### src/rtl/board_history_stack.sv
// Undo-stack controller for the board-state BRAM: pushes packed board snapshots
// and pops them back through the BRAM's one-cycle registered read port.
module board_history_stack #(
    parameter int MEM_SIZE   = 256,
    parameter int DEPTH_LOG2 = 4,
    parameter bit WRAP       = 1'b0
) (
    input  logic                  clk,
    input  logic                  reset,
    input  logic                  push,
    input  logic                  pop,
    input  logic                  clear,
    input  logic [MEM_SIZE-1:0]   board_in,
    output logic [MEM_SIZE-1:0]   board_out,
    output logic                  board_valid,
    output logic                  busy,
    output logic [DEPTH_LOG2:0]   depth,
    output logic                  empty,
    output logic                  full,
    output logic                  err,
    output logic                  mem_we,
    output logic [DEPTH_LOG2-1:0] mem_addr,
    output logic [MEM_SIZE-1:0]   mem_din,
    input  logic [MEM_SIZE-1:0]   mem_dout
);

    typedef enum logic [1:0] {IDLE, RD_ADDR, RD_DATA, DONE} state_t;

    localparam logic [DEPTH_LOG2-1:0] PTR_ONE   = 1;
    localparam logic [DEPTH_LOG2:0]   DEPTH_ONE = 1;
    localparam logic [DEPTH_LOG2:0]   CAPACITY  = {1'b1, {DEPTH_LOG2{1'b0}}};

    state_t                state_q;
    logic [DEPTH_LOG2-1:0] top_q;
    logic [DEPTH_LOG2-1:0] base_q;
    logic [DEPTH_LOG2:0]   depth_q;
    logic [DEPTH_LOG2-1:0] addr_q;
    logic [MEM_SIZE-1:0]   din_q;
    logic [MEM_SIZE-1:0]   board_out_q;
    logic                  we_q;
    logic                  valid_q;
    logic                  err_q;
    logic                  is_full;
    logic                  is_empty;

    assign is_full  = (depth_q == CAPACITY);
    assign is_empty = (depth_q == '0);

    // Pulses (we/err/valid) default low every cycle; only IDLE accepts requests.
    always_ff @(posedge clk or posedge reset) begin
        if (reset) begin
            state_q     <= IDLE;
            top_q       <= '0;
            base_q      <= '0;
            depth_q     <= '0;
            addr_q      <= '0;
            din_q       <= '0;
            board_out_q <= '0;
            we_q        <= 1'b0;
            valid_q     <= 1'b0;
            err_q       <= 1'b0;
        end else begin
            we_q    <= 1'b0;
            valid_q <= 1'b0;
            err_q   <= 1'b0;
            case (state_q)
                IDLE: begin
                    if (clear) begin
                        depth_q <= '0;
                        base_q  <= top_q;
                    end else if (push) begin
                        if (!is_full || WRAP) begin
                            we_q   <= 1'b1;
                            addr_q <= top_q;
                            din_q  <= board_in;
                            top_q  <= top_q + PTR_ONE;
                            // A full circular stack drops its oldest entry instead of growing.
                            if (is_full) begin
                                base_q <= base_q + PTR_ONE;
                            end else begin
                                depth_q <= depth_q + DEPTH_ONE;
                            end
                        end else begin
                            err_q <= 1'b1;
                        end
                    end else if (pop) begin
                        if (is_empty) begin
                            err_q <= 1'b1;
                        end else begin
                            top_q   <= top_q - PTR_ONE;
                            depth_q <= depth_q - DEPTH_ONE;
                            addr_q  <= top_q - PTR_ONE;
                            state_q <= RD_ADDR;
                        end
                    end
                end
                RD_ADDR: state_q <= RD_DATA;
                RD_DATA: begin
                    board_out_q <= mem_dout;
                    valid_q     <= 1'b1;
                    state_q     <= DONE;
                end
                DONE:    state_q <= IDLE;
                default: state_q <= IDLE;
            endcase
        end
    end

    assign board_out   = board_out_q;
    assign board_valid = valid_q;
    assign busy        = (state_q != IDLE);
    assign depth       = depth_q;
    assign empty       = is_empty;
    assign full        = is_full;
    assign err         = err_q;
    assign mem_we      = we_q;
    assign mem_addr    = addr_q;
    assign mem_din     = din_q;

endmodule

### config.mk
export PLATFORM = ihp-sg13g2
export DESIGN_NAME = board_history_stack
export DESIGN_NICKNAME = d
export VERILOG_FILES = /design/src/rtl/board_history_stack.sv
export SDC_FILE = /design/constraint.sdc
export NUM_CORES = 1
export LEC_CHECK = 0
export BUFFER_PORTS_ARGS = -buffer_cell sg13g2_buf_2
export CAP_MARGIN = 20
export CORE_AREA = 18 18 336 339
export CTS_CLUSTER_DIAMETER = 120
export CTS_CLUSTER_SIZE = 6
export DETAILED_ROUTE_END_ITERATION = 8
export DIE_AREA = 0 0 354 357
export PLACE_DENSITY = 0.66
export RECOVER_POWER = 100
export SLEW_MARGIN = 20
export SYNTH_ARGS = -nofsm -noshare
export SYNTH_HDL_FRONTEND = slang
export SYNTH_SLANG_ARGS = --single-unit
### constraint.sdc
create_clock -name clk -period 26.9 [get_ports clk]
set_input_delay 4.035 -clock clk [delete_from_list [all_inputs] [get_ports clk]]
set_output_delay 4.035 -clock clk [all_outputs]
set_load 0.05 [all_outputs]
==> results of run 1 <==
routing by layer:
layer | share of wire | routed length [um] | vias to the layer above | GRT usage
Metal1 | - | - | 7190 | -
Metal2 | 0.43 | 48100 | 6825 | 0.220
Metal3 | 0.56 | 63000 | 129 | 0.226
Metal4 | 0.0082 | 919 | 4 | 0.00168
Metal5 | 0.00050 | 56 | - | 0
sequential cells by signal, indices dropped and copies added, names as in the netlist:
signal / cells
board_out: 256
mem_we: 1
err: 1
mem_addr: 4
mem_din: 256
state_q: 2
top_q: 4
depth: 5
board_valid: 1
through the flow:
| step | worst slack, ps | instance area [um2] |
|---|---|---|
| 2_1_floorplan | 13760 | 37700 |
| 3_3_place_gp | 20010 | 46800 |
| 3_5_place_dp | 19870 | 46800 |
| 4_1_cts | 20300 | 52000 |
| 5_1_grt | 19590 | 50800 |
| 6_report | 19850 | 50800 |
cells in the final DEF (no fill, tap or decap):
cell,n
nor4_2,1
buf_1,785
inv_4,1
a221oi_1,2
o21ai_1,11
buf_8,1
mux2_1,514
dfrbpq_1,530
xor2_1,3
nand3_1,3
inv_1,7
xnor2_1,5
nor3_1,6
buf_2,430
and3_1,2
a22oi_1,1
a21oi_1,6
buf_16,113
or4_1,1
or2_1,2
nor2_2,1
nand2b_1,4
nand2_1,5
a21o_1,3
nor2_1,10
nor4_1,3
inv_2,1
and2_1,2
nor2b_1,3
power by group through the flow:
stage	clock network, uW	logic [uW]	registers (uW)
floorplan	0	430	2400
global placement	0	1500	1780
detailed placement	0	1510	1780
CTS	878	1510	1780
global route	908	1470	1800
finish	876	1420	1770
worst paths after layout:
| kind | startpoint | endpoint | slack (ps) | cells past startpoint |
|---|---|---|---|---|
| max in group asynchronous | reset | mem_din[140] | 20440 | 12 |
| min | mem_addr[3] | mem_addr[3] | 280 | 2 |
| max | push | mem_din[53] | 19850 | 13 |
| min reg2reg | mem_addr[3] | mem_addr[3] | 280 | 2 |
| max reg2reg | depth[3] | mem_din[53] | 23240 | 13 |
| min in group asynchronous | reset | board_out[34] | 4020 | 2 |
cell families after synthesis:
kind of cell | Yosys count
xor gates and xnor gates | 8
DFF | 530
muxes | 514
and+or+nand+nor | 43
buffers and inverters | 76
AOI/OAI and AO/OA | 23
worst max-delay path: stages:
cell,delay (ps)
buf_1,80
inv_1,90
nor4_1,770
buf_1,270
buf_1,170
buf_1,230
buf_1,280
buf_1,270
buf_1,210
buf_1,180
buf_1,220
buf_1,250
mux2_1,210
cell type report:
cell class | count | area share
clock buffers | 114 | 0.101
clock inverters | 3 | 0.000464
inverters | 6 | 0.000642
multi-input cells | 588 | 0.198
flip-flops and latches | 530 | 0.511
repair buffers | 1215 | 0.189
==> results.sh, run 1 <==
export IMPL_status="finished, violations left"
export IMPL_violations="max-fanout violations"
export IMPL_ys_ff_latch=530
export IMPL_period_share=0.262
export IMPL_die_w_um=354
export IMPL_ys_flop_type="dfrbpq_1"
export IMPL_pin_count=1044
export IMPL_synth_cell_types=29
export IMPL_clock_path_buffers=3
export IMPL_yosys_cell_count_top_type="dfrbpq_1"
export IMPL_clkPwrFrac=0.216
export IMPL_start_kind="input port"
export IMPL_hold_viol_final=0
export IMPL_hp_class="reg -> reg"
export IMPL_grt_overflow_total=0
export IMPL_finalCriticalPeriod_ps=7050
export IMPL_tns_ps=0
export IMPL_synthCells=1194
export IMPL_fin_worst_skew_ps=7.28
export IMPL_drv_fanout=1
export IMPL_first_pass_iters=4
export IMPL_synth_compound_area_share=0.00616
export IMPL_antenna_found_initial=0
export IMPL_p_int_uw=2660
export IMPL_cts_buffers=107
export IMPL_worstPathArrival_ps=7260
export IMPL_crit_path_end_kind="flop"
export IMPL_dieArea_um2=126000
export IMPL_multi_input_area_um2=10100
export IMPL_grt_pass1_vias=16400
export IMPL_synth_warning_count=1
export IMPL_n_fill_cell=5563
export IMPL_netlist_area_leader_share=0.688
export IMPL_wl_per_cell_um=45.7
export IMPL_cts_hold_buf=0
export IMPL_whs_ps=284
export IMPL_synth_seq_area_share=0.688
export IMPL_drtIter0Drc=640
export IMPL_synth_simple_area_share=0.0108
export IMPL_path_max_fanout=8
export IMPL_power_total_uw=4060
export IMPL_ir_drop_mv=1.40
export IMPL_cp_required_ps=27120
export IMPL_timing_slew_headroom=0.628
export IMPL_synth_largest_area_cell="dfrbpq_1"
export IMPL_cts_tree="done"
export IMPL_cts_root_buffer="buf_16"
export IMPL_seqCellArea_um2=26000
export IMPL_drive_above_1_share=0.223
export IMPL_vias=14100
export IMPL_p_sw_uw=1400
export IMPL_syn_area_per_cell_um2=31.6
export IMPL_fmax_mhz=142
export IMPL_route_detailed_drc=0
export IMPL_insertedDiodeCount=0
export IMPL_clk_insertion_delay_late_ps=340
export IMPL_rsz0062_at_grt="no"
export IMPL_setup_viol=0
export IMPL_layout_nets=2965
export IMPL_track_usage=0.112
export IMPL_p_leak_uw=3.53
export IMPL_slew_violations=0
export IMPL_synth_comb_area_leader="multiplexers"
export IMPL_grt_pass1_wl_um=153000
export IMPL_synthMuxAreaShare=0.247
export IMPL_globalplace_congestion=0.699
export IMPL_power_density_nw_per_um2=80.0
export IMPL_numClockSinks=530
export IMPL_synth_area_top_cells="dfrbpq_1, mux2_1, buf_16"
export IMPL_yosys_top_cells_count="dfrbpq_1, mux2_1, buf_16"
export IMPL_clk_pin_slew_ps=20
export IMPL_coreArea_um2=101000
export IMPL_synthesis_area_um2=37700
export IMPL_fin_cells=2456
export IMPL_via_per_inst=5.76
export IMPL_max_cap_violations=0
export IMPL_fp_row_count=84
export IMPL_post_cts_setup_buffers=0
export IMPL_wl_um=112000
export IMPL_syn_num_nets=1711
export IMPL_antenna_left=0
export IMPL_taps=0
export IMPL_dp_cells=2339
export IMPL_grt_max_degree=17
export IMPL_dpl_hpwl_um=96000
export IMPL_htreeDepth=4
export IMPL_seqPwrFrac=0.436
export IMPL_critPathKind="in -> reg"
export IMPL_port_buffers=1043
export IMPL_area_growth_pct=34.8
export IMPL_chipHeight_um=357
export IMPL_swShare=0.344
export IMPL_ctsResizeCount=0
export IMPL_fin_util=0.504
export IMPL_combPwrFrac=0.348
export IMPL_worst_pin_slew_ps=932
export IMPL_initial_core_util=0.374
export IMPL_synth_xor_area_frac=0.00308
No activity file was read; power rests on OpenSTA's default activity.
==> run 2, diff against run 1 <==
Clock period 26.9 ns to 6.58 ns, I/O delays scaled along.
==> run 2 against run 1 <==
The flow still finishes with violations (max-fanout violations). Clock power grew to 4.1 times the previous value. Wire length grew 0.87%. Register-to-register slack lost 20000 ps. Hold slack lost 4.5 ps. Sequential share of layout area shrank 0.12 points. Final area grew 0.23%. Die area is the same. Global-route usage grew 0.15 points. Non-clock buffer count is the same. Largest cell class unchanged.
==> results.sh, run 2 (synthesis results as in run 1) <==
export IMPL_vias=14300
export IMPL_crit_family="buffers and inverters"
export IMPL_chipHeight_um=357
export IMPL_clk_pin_slew_ps=20
export IMPL_max_cap_violations=0
export IMPL_cts_hold_buf=0
export IMPL_drtIter0Drc=549
export IMPL_cts_tree="done"
export IMPL_route_detailed_drc=0
export IMPL_globalplace_congestion=0.719
export IMPL_pin_count=1044
export IMPL_ir_drop_mv=4.30
export IMPL_worstPathArrival_ps=3570
export IMPL_tns_ps=0
export IMPL_layout_common_cells="buf_1, dfrbpq_1, buf_2"
export IMPL_cp_slowest_stage_delay_ps=690
export IMPL_die_w_um=354
export IMPL_grt_overflow_total=0
export IMPL_worst_pin_slew_ps=813
export IMPL_dpl_hpwl_um=96400
export IMPL_antenna_found_initial=0
export IMPL_htreeDepth=4
export IMPL_start_kind="input port"
export IMPL_post_cts_setup_buffers=0
export IMPL_clock_path_buffers=3
export IMPL_swShare=0.346
export IMPL_rsz0062_at_grt="no"
export IMPL_p_leak_uw=3.54
export IMPL_layout_nets=2964
export IMPL_fin_worst_skew_ps=8.16
export IMPL_insertedDiodeCount=0
export IMPL_ctsResizeCount=0
export IMPL_finalCriticalPeriod_ps=3350
export IMPL_crit_top_cell="buf_1"
export IMPL_wl_per_cell_um=46.1
export IMPL_fin_util=0.505
export IMPL_grt_pass1_wl_um=154000
export IMPL_drv_fanout=1
export IMPL_clkPwrFrac=0.214
export IMPL_crit_path_end_kind="flop"
export IMPL_critPathBufInv=8
export IMPL_violations="max-fanout violations"
export IMPL_period_share=0.509
export IMPL_dieArea_um2=126000
export IMPL_setup_viol=0
export IMPL_status="finished, violations left"
export IMPL_numClockSinks=530
export IMPL_hp_class="reg -> reg"
export IMPL_power_total_uw=16600
export IMPL_cp_required_ps=6800
export IMPL_cts_root_buffer="buf_16"
export IMPL_combPwrFrac=0.351
export IMPL_path_max_fanout=8
export IMPL_fmax_mhz=298
export IMPL_antenna_left=0
export IMPL_final_common_cell="buf_1"
export IMPL_first_pass_iters=4
export IMPL_wl_um=113000
export IMPL_cts_buffers=106
export IMPL_port_buffers=1043
export IMPL_taps=0
export IMPL_cpMaxStageDelayCell="nor4_1"
export IMPL_slew_violations=0
export IMPL_seqPwrFrac=0.434
export IMPL_clk_insertion_delay_late_ps=350
export IMPL_fp_row_count=84
export IMPL_initial_core_util=0.374
export IMPL_drive_above_1_share=0.257
export IMPL_track_usage=0.114
export IMPL_timing_slew_headroom=0.676
export IMPL_grt_max_degree=17
export IMPL_crit_chain="buf_1 > inv_1 > nor4_1 > buf_1 > buf_1 > buf_1 > buf_1 > buf_1 > buf_1 > mux2_1"
export IMPL_hold_viol_final=0
export IMPL_p_int_uw=10900
export IMPL_coreArea_um2=101000
export IMPL_via_per_inst=5.83
export IMPL_grt_pass1_vias=16500
export IMPL_critPathKind="in -> reg"
export IMPL_area_growth_pct=35.1
export IMPL_p_sw_uw=5740
export IMPL_power_density_nw_per_um2=326
run 2: changes by cell type in the layout (fill, tap and decap cells not counted):
cell   previous run  this run
buf_2           430       515
buf_8             1         0
buf_1           785       700
inv_2             1         0
inv_1             7         6
run 2: routing by layer:
layer | wire (um) | part of all wire | vias to the layer above | GRT usage
Metal5 | 20 | 0.00018 | - | 0
Metal4 | 1150 | 0.010 | 6 | 0.00205
Metal3 | 63400 | 0.56 | 158 | 0.228
Metal2 | 48500 | 0.43 | 6917 | 0.224
Metal1 | - | - | 7212 | -
run 2: metrics by stage:
| step | hold WS, ps | instance area (um2) | worst slack (ps) | cells |
|---|---|---|---|---|
| floorplan | 264 | 37700 | 910 | 1194 |
| global placement | 276 | 46800 | 3300 | 2339 |
| detailed placement | 277 | 46800 | 3230 | 2339 |
| CTS | 282 | 51900 | 3650 | 2453 |
| global route | 303 | 51000 | 2890 | 2453 |
| finish | 280 | 51000 | 3230 | 2453 |
run 2: worst reg2reg max path: stages, from the launching register on:
cell	delay [ps]
dfrbpq_1	260
or4_1	190
nor2_2	70
nor4_1	630
buf_1	300
buf_1	230
buf_1	220
buf_1	190
buf_1	230
buf_1	260
mux2_1	220
run 2: final cells by class:
type	count	area, um2
Fill cell	5479	49900
Sequential cell	530	26000
Multi-Input combinational cell	588	10100
Timing Repair Buffer	1215	9750
Clock buffer	113	5130
Inverter	6	32.7
Clock inverter	1	10.9
run 2: power groups by stage:
stage | Combinational [uW] | Clock (uW) | Sequential [uW]
after floorplan | 1760 | 0 | 9730
after global placement | 6160 | 0 | 7220
after detailed placement | 6210 | 0 | 7230
after CTS | 6220 | 3580 | 7230
after global routing | 6080 | 3700 | 7330
final | 5840 | 3560 | 7220
run 2: path summary, 6_finish.rpt:
kind / slack [ps] / startpoint / to / depth (start not counted)
hold reg to reg: 280 / mem_addr[2] / mem_addr[2] / 2
hold / removal: 280 / mem_addr[2] / mem_addr[2] / 2
setup / recovery: 3230 / push / mem_din[146] / 10
min in group asynchronous: 1030 / reset / board_out[126] / 2
max in group asynchronous: 3830 / reset / mem_din[155] / 9
setup reg to reg: 3660 / depth[3] / mem_din[146] / 10
==> run 3, diff against run 2 <==
Settings changed: ABC_AREA from default to 1, CORE_AREA 18 18 336 339 to 18 18 343 346, DIE_AREA 0 0 354 357 to 0 0 361 364.
Clock period 6.58 ns to 2.9 ns, I/O delays scaled along.
==> run 3 against run 2 <==
The run still ends with max-fanout violations unresolved. Clock skew up 3.4 ps. First-iteration DRC count up 22%. Die area up 4.0%. Setup slack worse by 2400 ps. Area after synthesis up 0.10%. Global-route usage up 0.27 points. Hold slack about the same. Final area up 0.29%. Largest power group unchanged. Highest routed layer unchanged.
==> results.sh, run 3 <==
export IMPL_chipHeight_um=364
export IMPL_violations="max-fanout violations"
export IMPL_finalCriticalPeriod_ps=2080
export IMPL_grt_max_degree=17
export IMPL_ys_ff_latch=530
export IMPL_worst_pin_slew_ps=426
export IMPL_cpMaxStageDelayCell="buf_1"
export IMPL_dieArea_um2=131000
export IMPL_fin_util=0.484
export IMPL_timing_slew_headroom=0.830
export IMPL_post_cts_setup_buffers=0
export IMPL_pin_count=1044
export IMPL_power_density_nw_per_um2=741
export IMPL_route_detailed_drc=0
export IMPL_yosys_top_cells_count="dfrbpq_1, mux2_1, buf_2"
export IMPL_final_common_cell="buf_1"
export IMPL_antenna_left=0
export IMPL_start_kind="flop"
export IMPL_syn_area_per_cell_um2=31.2
export IMPL_cts_hold_buf=0
export IMPL_synthCells=1212
export IMPL_slew_violations=0
export IMPL_hp_class="in -> reg"
export IMPL_fin_area_um2=51100
export IMPL_synthMuxAreaShare=0.246
export IMPL_port_buffers=1043
export IMPL_wl_um=121000
export IMPL_die_w_um=361
export IMPL_critPathKind="reg -> reg"
export IMPL_grt_pass1_wl_um=162000
export IMPL_cts_tree="done"
export IMPL_synth_seq_area_share=0.688
export IMPL_globalplace_congestion=0.724
export IMPL_drive_above_1_share=0.257
export IMPL_synth_simple_area_share=0.0123
export IMPL_dpl_instance_area_um2=47000
export IMPL_insertedDiodeCount=0
export IMPL_multi_input_area_um2=10100
export IMPL_first_pass_iters=5
export IMPL_n_fill_cell=5840
export IMPL_crit_path_end_kind="flop"
export IMPL_track_usage=0.117
export IMPL_rsz0062_at_grt="no"
export IMPL_synthesis_area_um2=37800
export IMPL_area_growth_pct=35.3
export IMPL_crit_top_cell="buf_1"
export IMPL_tns_ps=0
export IMPL_ir_drop_mv=8.17
export IMPL_clk_pin_slew_ps=20
export IMPL_initial_core_util=0.358
export IMPL_via_per_inst=5.87
export IMPL_status="finished, violations left"
export IMPL_vias=14600
export IMPL_grt_pass1_vias=16500
export IMPL_clk_insertion_delay_late_ps=340
export IMPL_path_max_fanout=8
export IMPL_fmax_mhz=481
export IMPL_setup_viol=0
export IMPL_crit_chain="nor2_1 > nand3_1 > nor2_1 > inv_2 > nand2_1 > buf_1 > buf_1 > buf_1 > buf_1 > mux2_1"
export IMPL_synth_cell_types=27
export IMPL_htreeDepth=4
export IMPL_wl_per_cell_um=48.7
export IMPL_synth_warning_count=1
export IMPL_antenna_found_initial=1
export IMPL_drv_fanout=1
export IMPL_max_cap_violations=0
export IMPL_yosys_cell_count_top_type="dfrbpq_1"
export IMPL_cp_required_ps=3110
export IMPL_hold_viol_final=0
export IMPL_grt_overflow_total=0
export IMPL_p_leak_uw=3.83
export IMPL_syn_num_nets=1729
export IMPL_clock_path_buffers=3
export IMPL_drtIter0Drc=670
export IMPL_ctsResizeCount=0
export IMPL_synth_xor_area_frac=0.00384
export IMPL_cp_slowest_stage_delay_ps=260
export IMPL_worstPathArrival_ps=2290
export IMPL_numClockSinks=530
export IMPL_taps=0
export IMPL_coreArea_um2=105000
export IMPL_seqCellArea_um2=26000
export IMPL_fp_row_count=86
export IMPL_synth_largest_area_cell="dfrbpq_1"
export IMPL_layout_nets=2996
export IMPL_fin_worst_skew_ps=11.5
export IMPL_synth_compound_area_share=0.00442
export IMPL_ys_flop_type="dfrbpq_1"
export IMPL_netlist_area_leader_share=0.688
export IMPL_dpl_hpwl_um=105000
export IMPL_cts_buffers=106
export IMPL_period_share=0.717
export IMPL_layout_common_cells="buf_1, dfrbpq_1, buf_2"
export IMPL_cts_root_buffer="buf_16"
export IMPL_synth_area_top_cells="dfrbpq_1, mux2_1, buf_16"
export IMPL_synth_comb_area_leader="multiplexers"
[run 3: cells by family after synthesis]
family | after synthesis
xor+xnor | 10
buf+inv | 87
compound gates | 18
flops | 530
simple gates | 55
mux | 512
[run 3: layout make-up]
| type | instances | area share |
|---|---|---|
| clock buffer | 113 | 0.100 |
| clock inverter | 2 | 0.000284 |
| inverter | 24 | 0.00270 |
| multi-input combinational | 595 | 0.197 |
| sequential | 530 | 0.508 |
| timing repair buffer | 1222 | 0.192 |
[run 3: path summary, 6_finish.rpt]
| check | startpoint | slack (ps) | cells past startpoint | to |
|---|---|---|---|---|
| min in group asynchronous | reset | 570 | 2 | mem_din[239] |
| max | depth[2] | 820 | 10 | mem_din[227] |
| min reg2reg | top_q[3] | 290 | 1 | top_q[3] |
| max in group asynchronous | reset | 1320 | 6 | mem_din[81] |
| max reg2reg | depth[2] | 820 | 10 | mem_din[227] |
| min | mem_dout[40] | 280 | 2 | board_out[40] |
[run 3: metrics by stage]
| stage | total power, uW | instances | hold WS (ps) | worst slack [ps] |
|---|---|---|---|---|
| 6_report | 37900 | 2486 | 280 | 822 |
| 5_1_grt | 39000 | 2486 | 174 | 565 |
| 4_1_cts | 38800 | 2486 | 181 | 1050 |
| 3_5_place_dp | 30700 | 2371 | 288 | 948 |
| 3_3_place_gp | 30600 | 2371 | 283 | 996 |
| 2_1_floorplan | 25900 | 1212 | 270 | 1090 |
[run 3: critical path: cells and delay by family, from the launching register on]
| kind | cells | cell delay [ps] |
|---|---|---|
| buf+inv | 5 | 980 |
| simple gates | 4 | 520 |
| mux | 1 | 220 |
| flops | 1 | 220 |
[run 3: where the power goes]
part | internal [uW] | total [uW] | switching [uW]
clock | 5640 | 8090 | 2440
sequential | 15000 | 16500 | 1520
combinational | 4080 | 13300 | 9220
[run 3: layer usage]
metal	global-route usage	wire (um)	share of wire	up-vias
Metal1	-	-	-	7254
Metal2	0.233	52400	0.43	7165
Metal3	0.230	67200	0.55	166
Metal4	0.00132	1320	0.011	11
Metal5	0.000463	226	0.0019	-
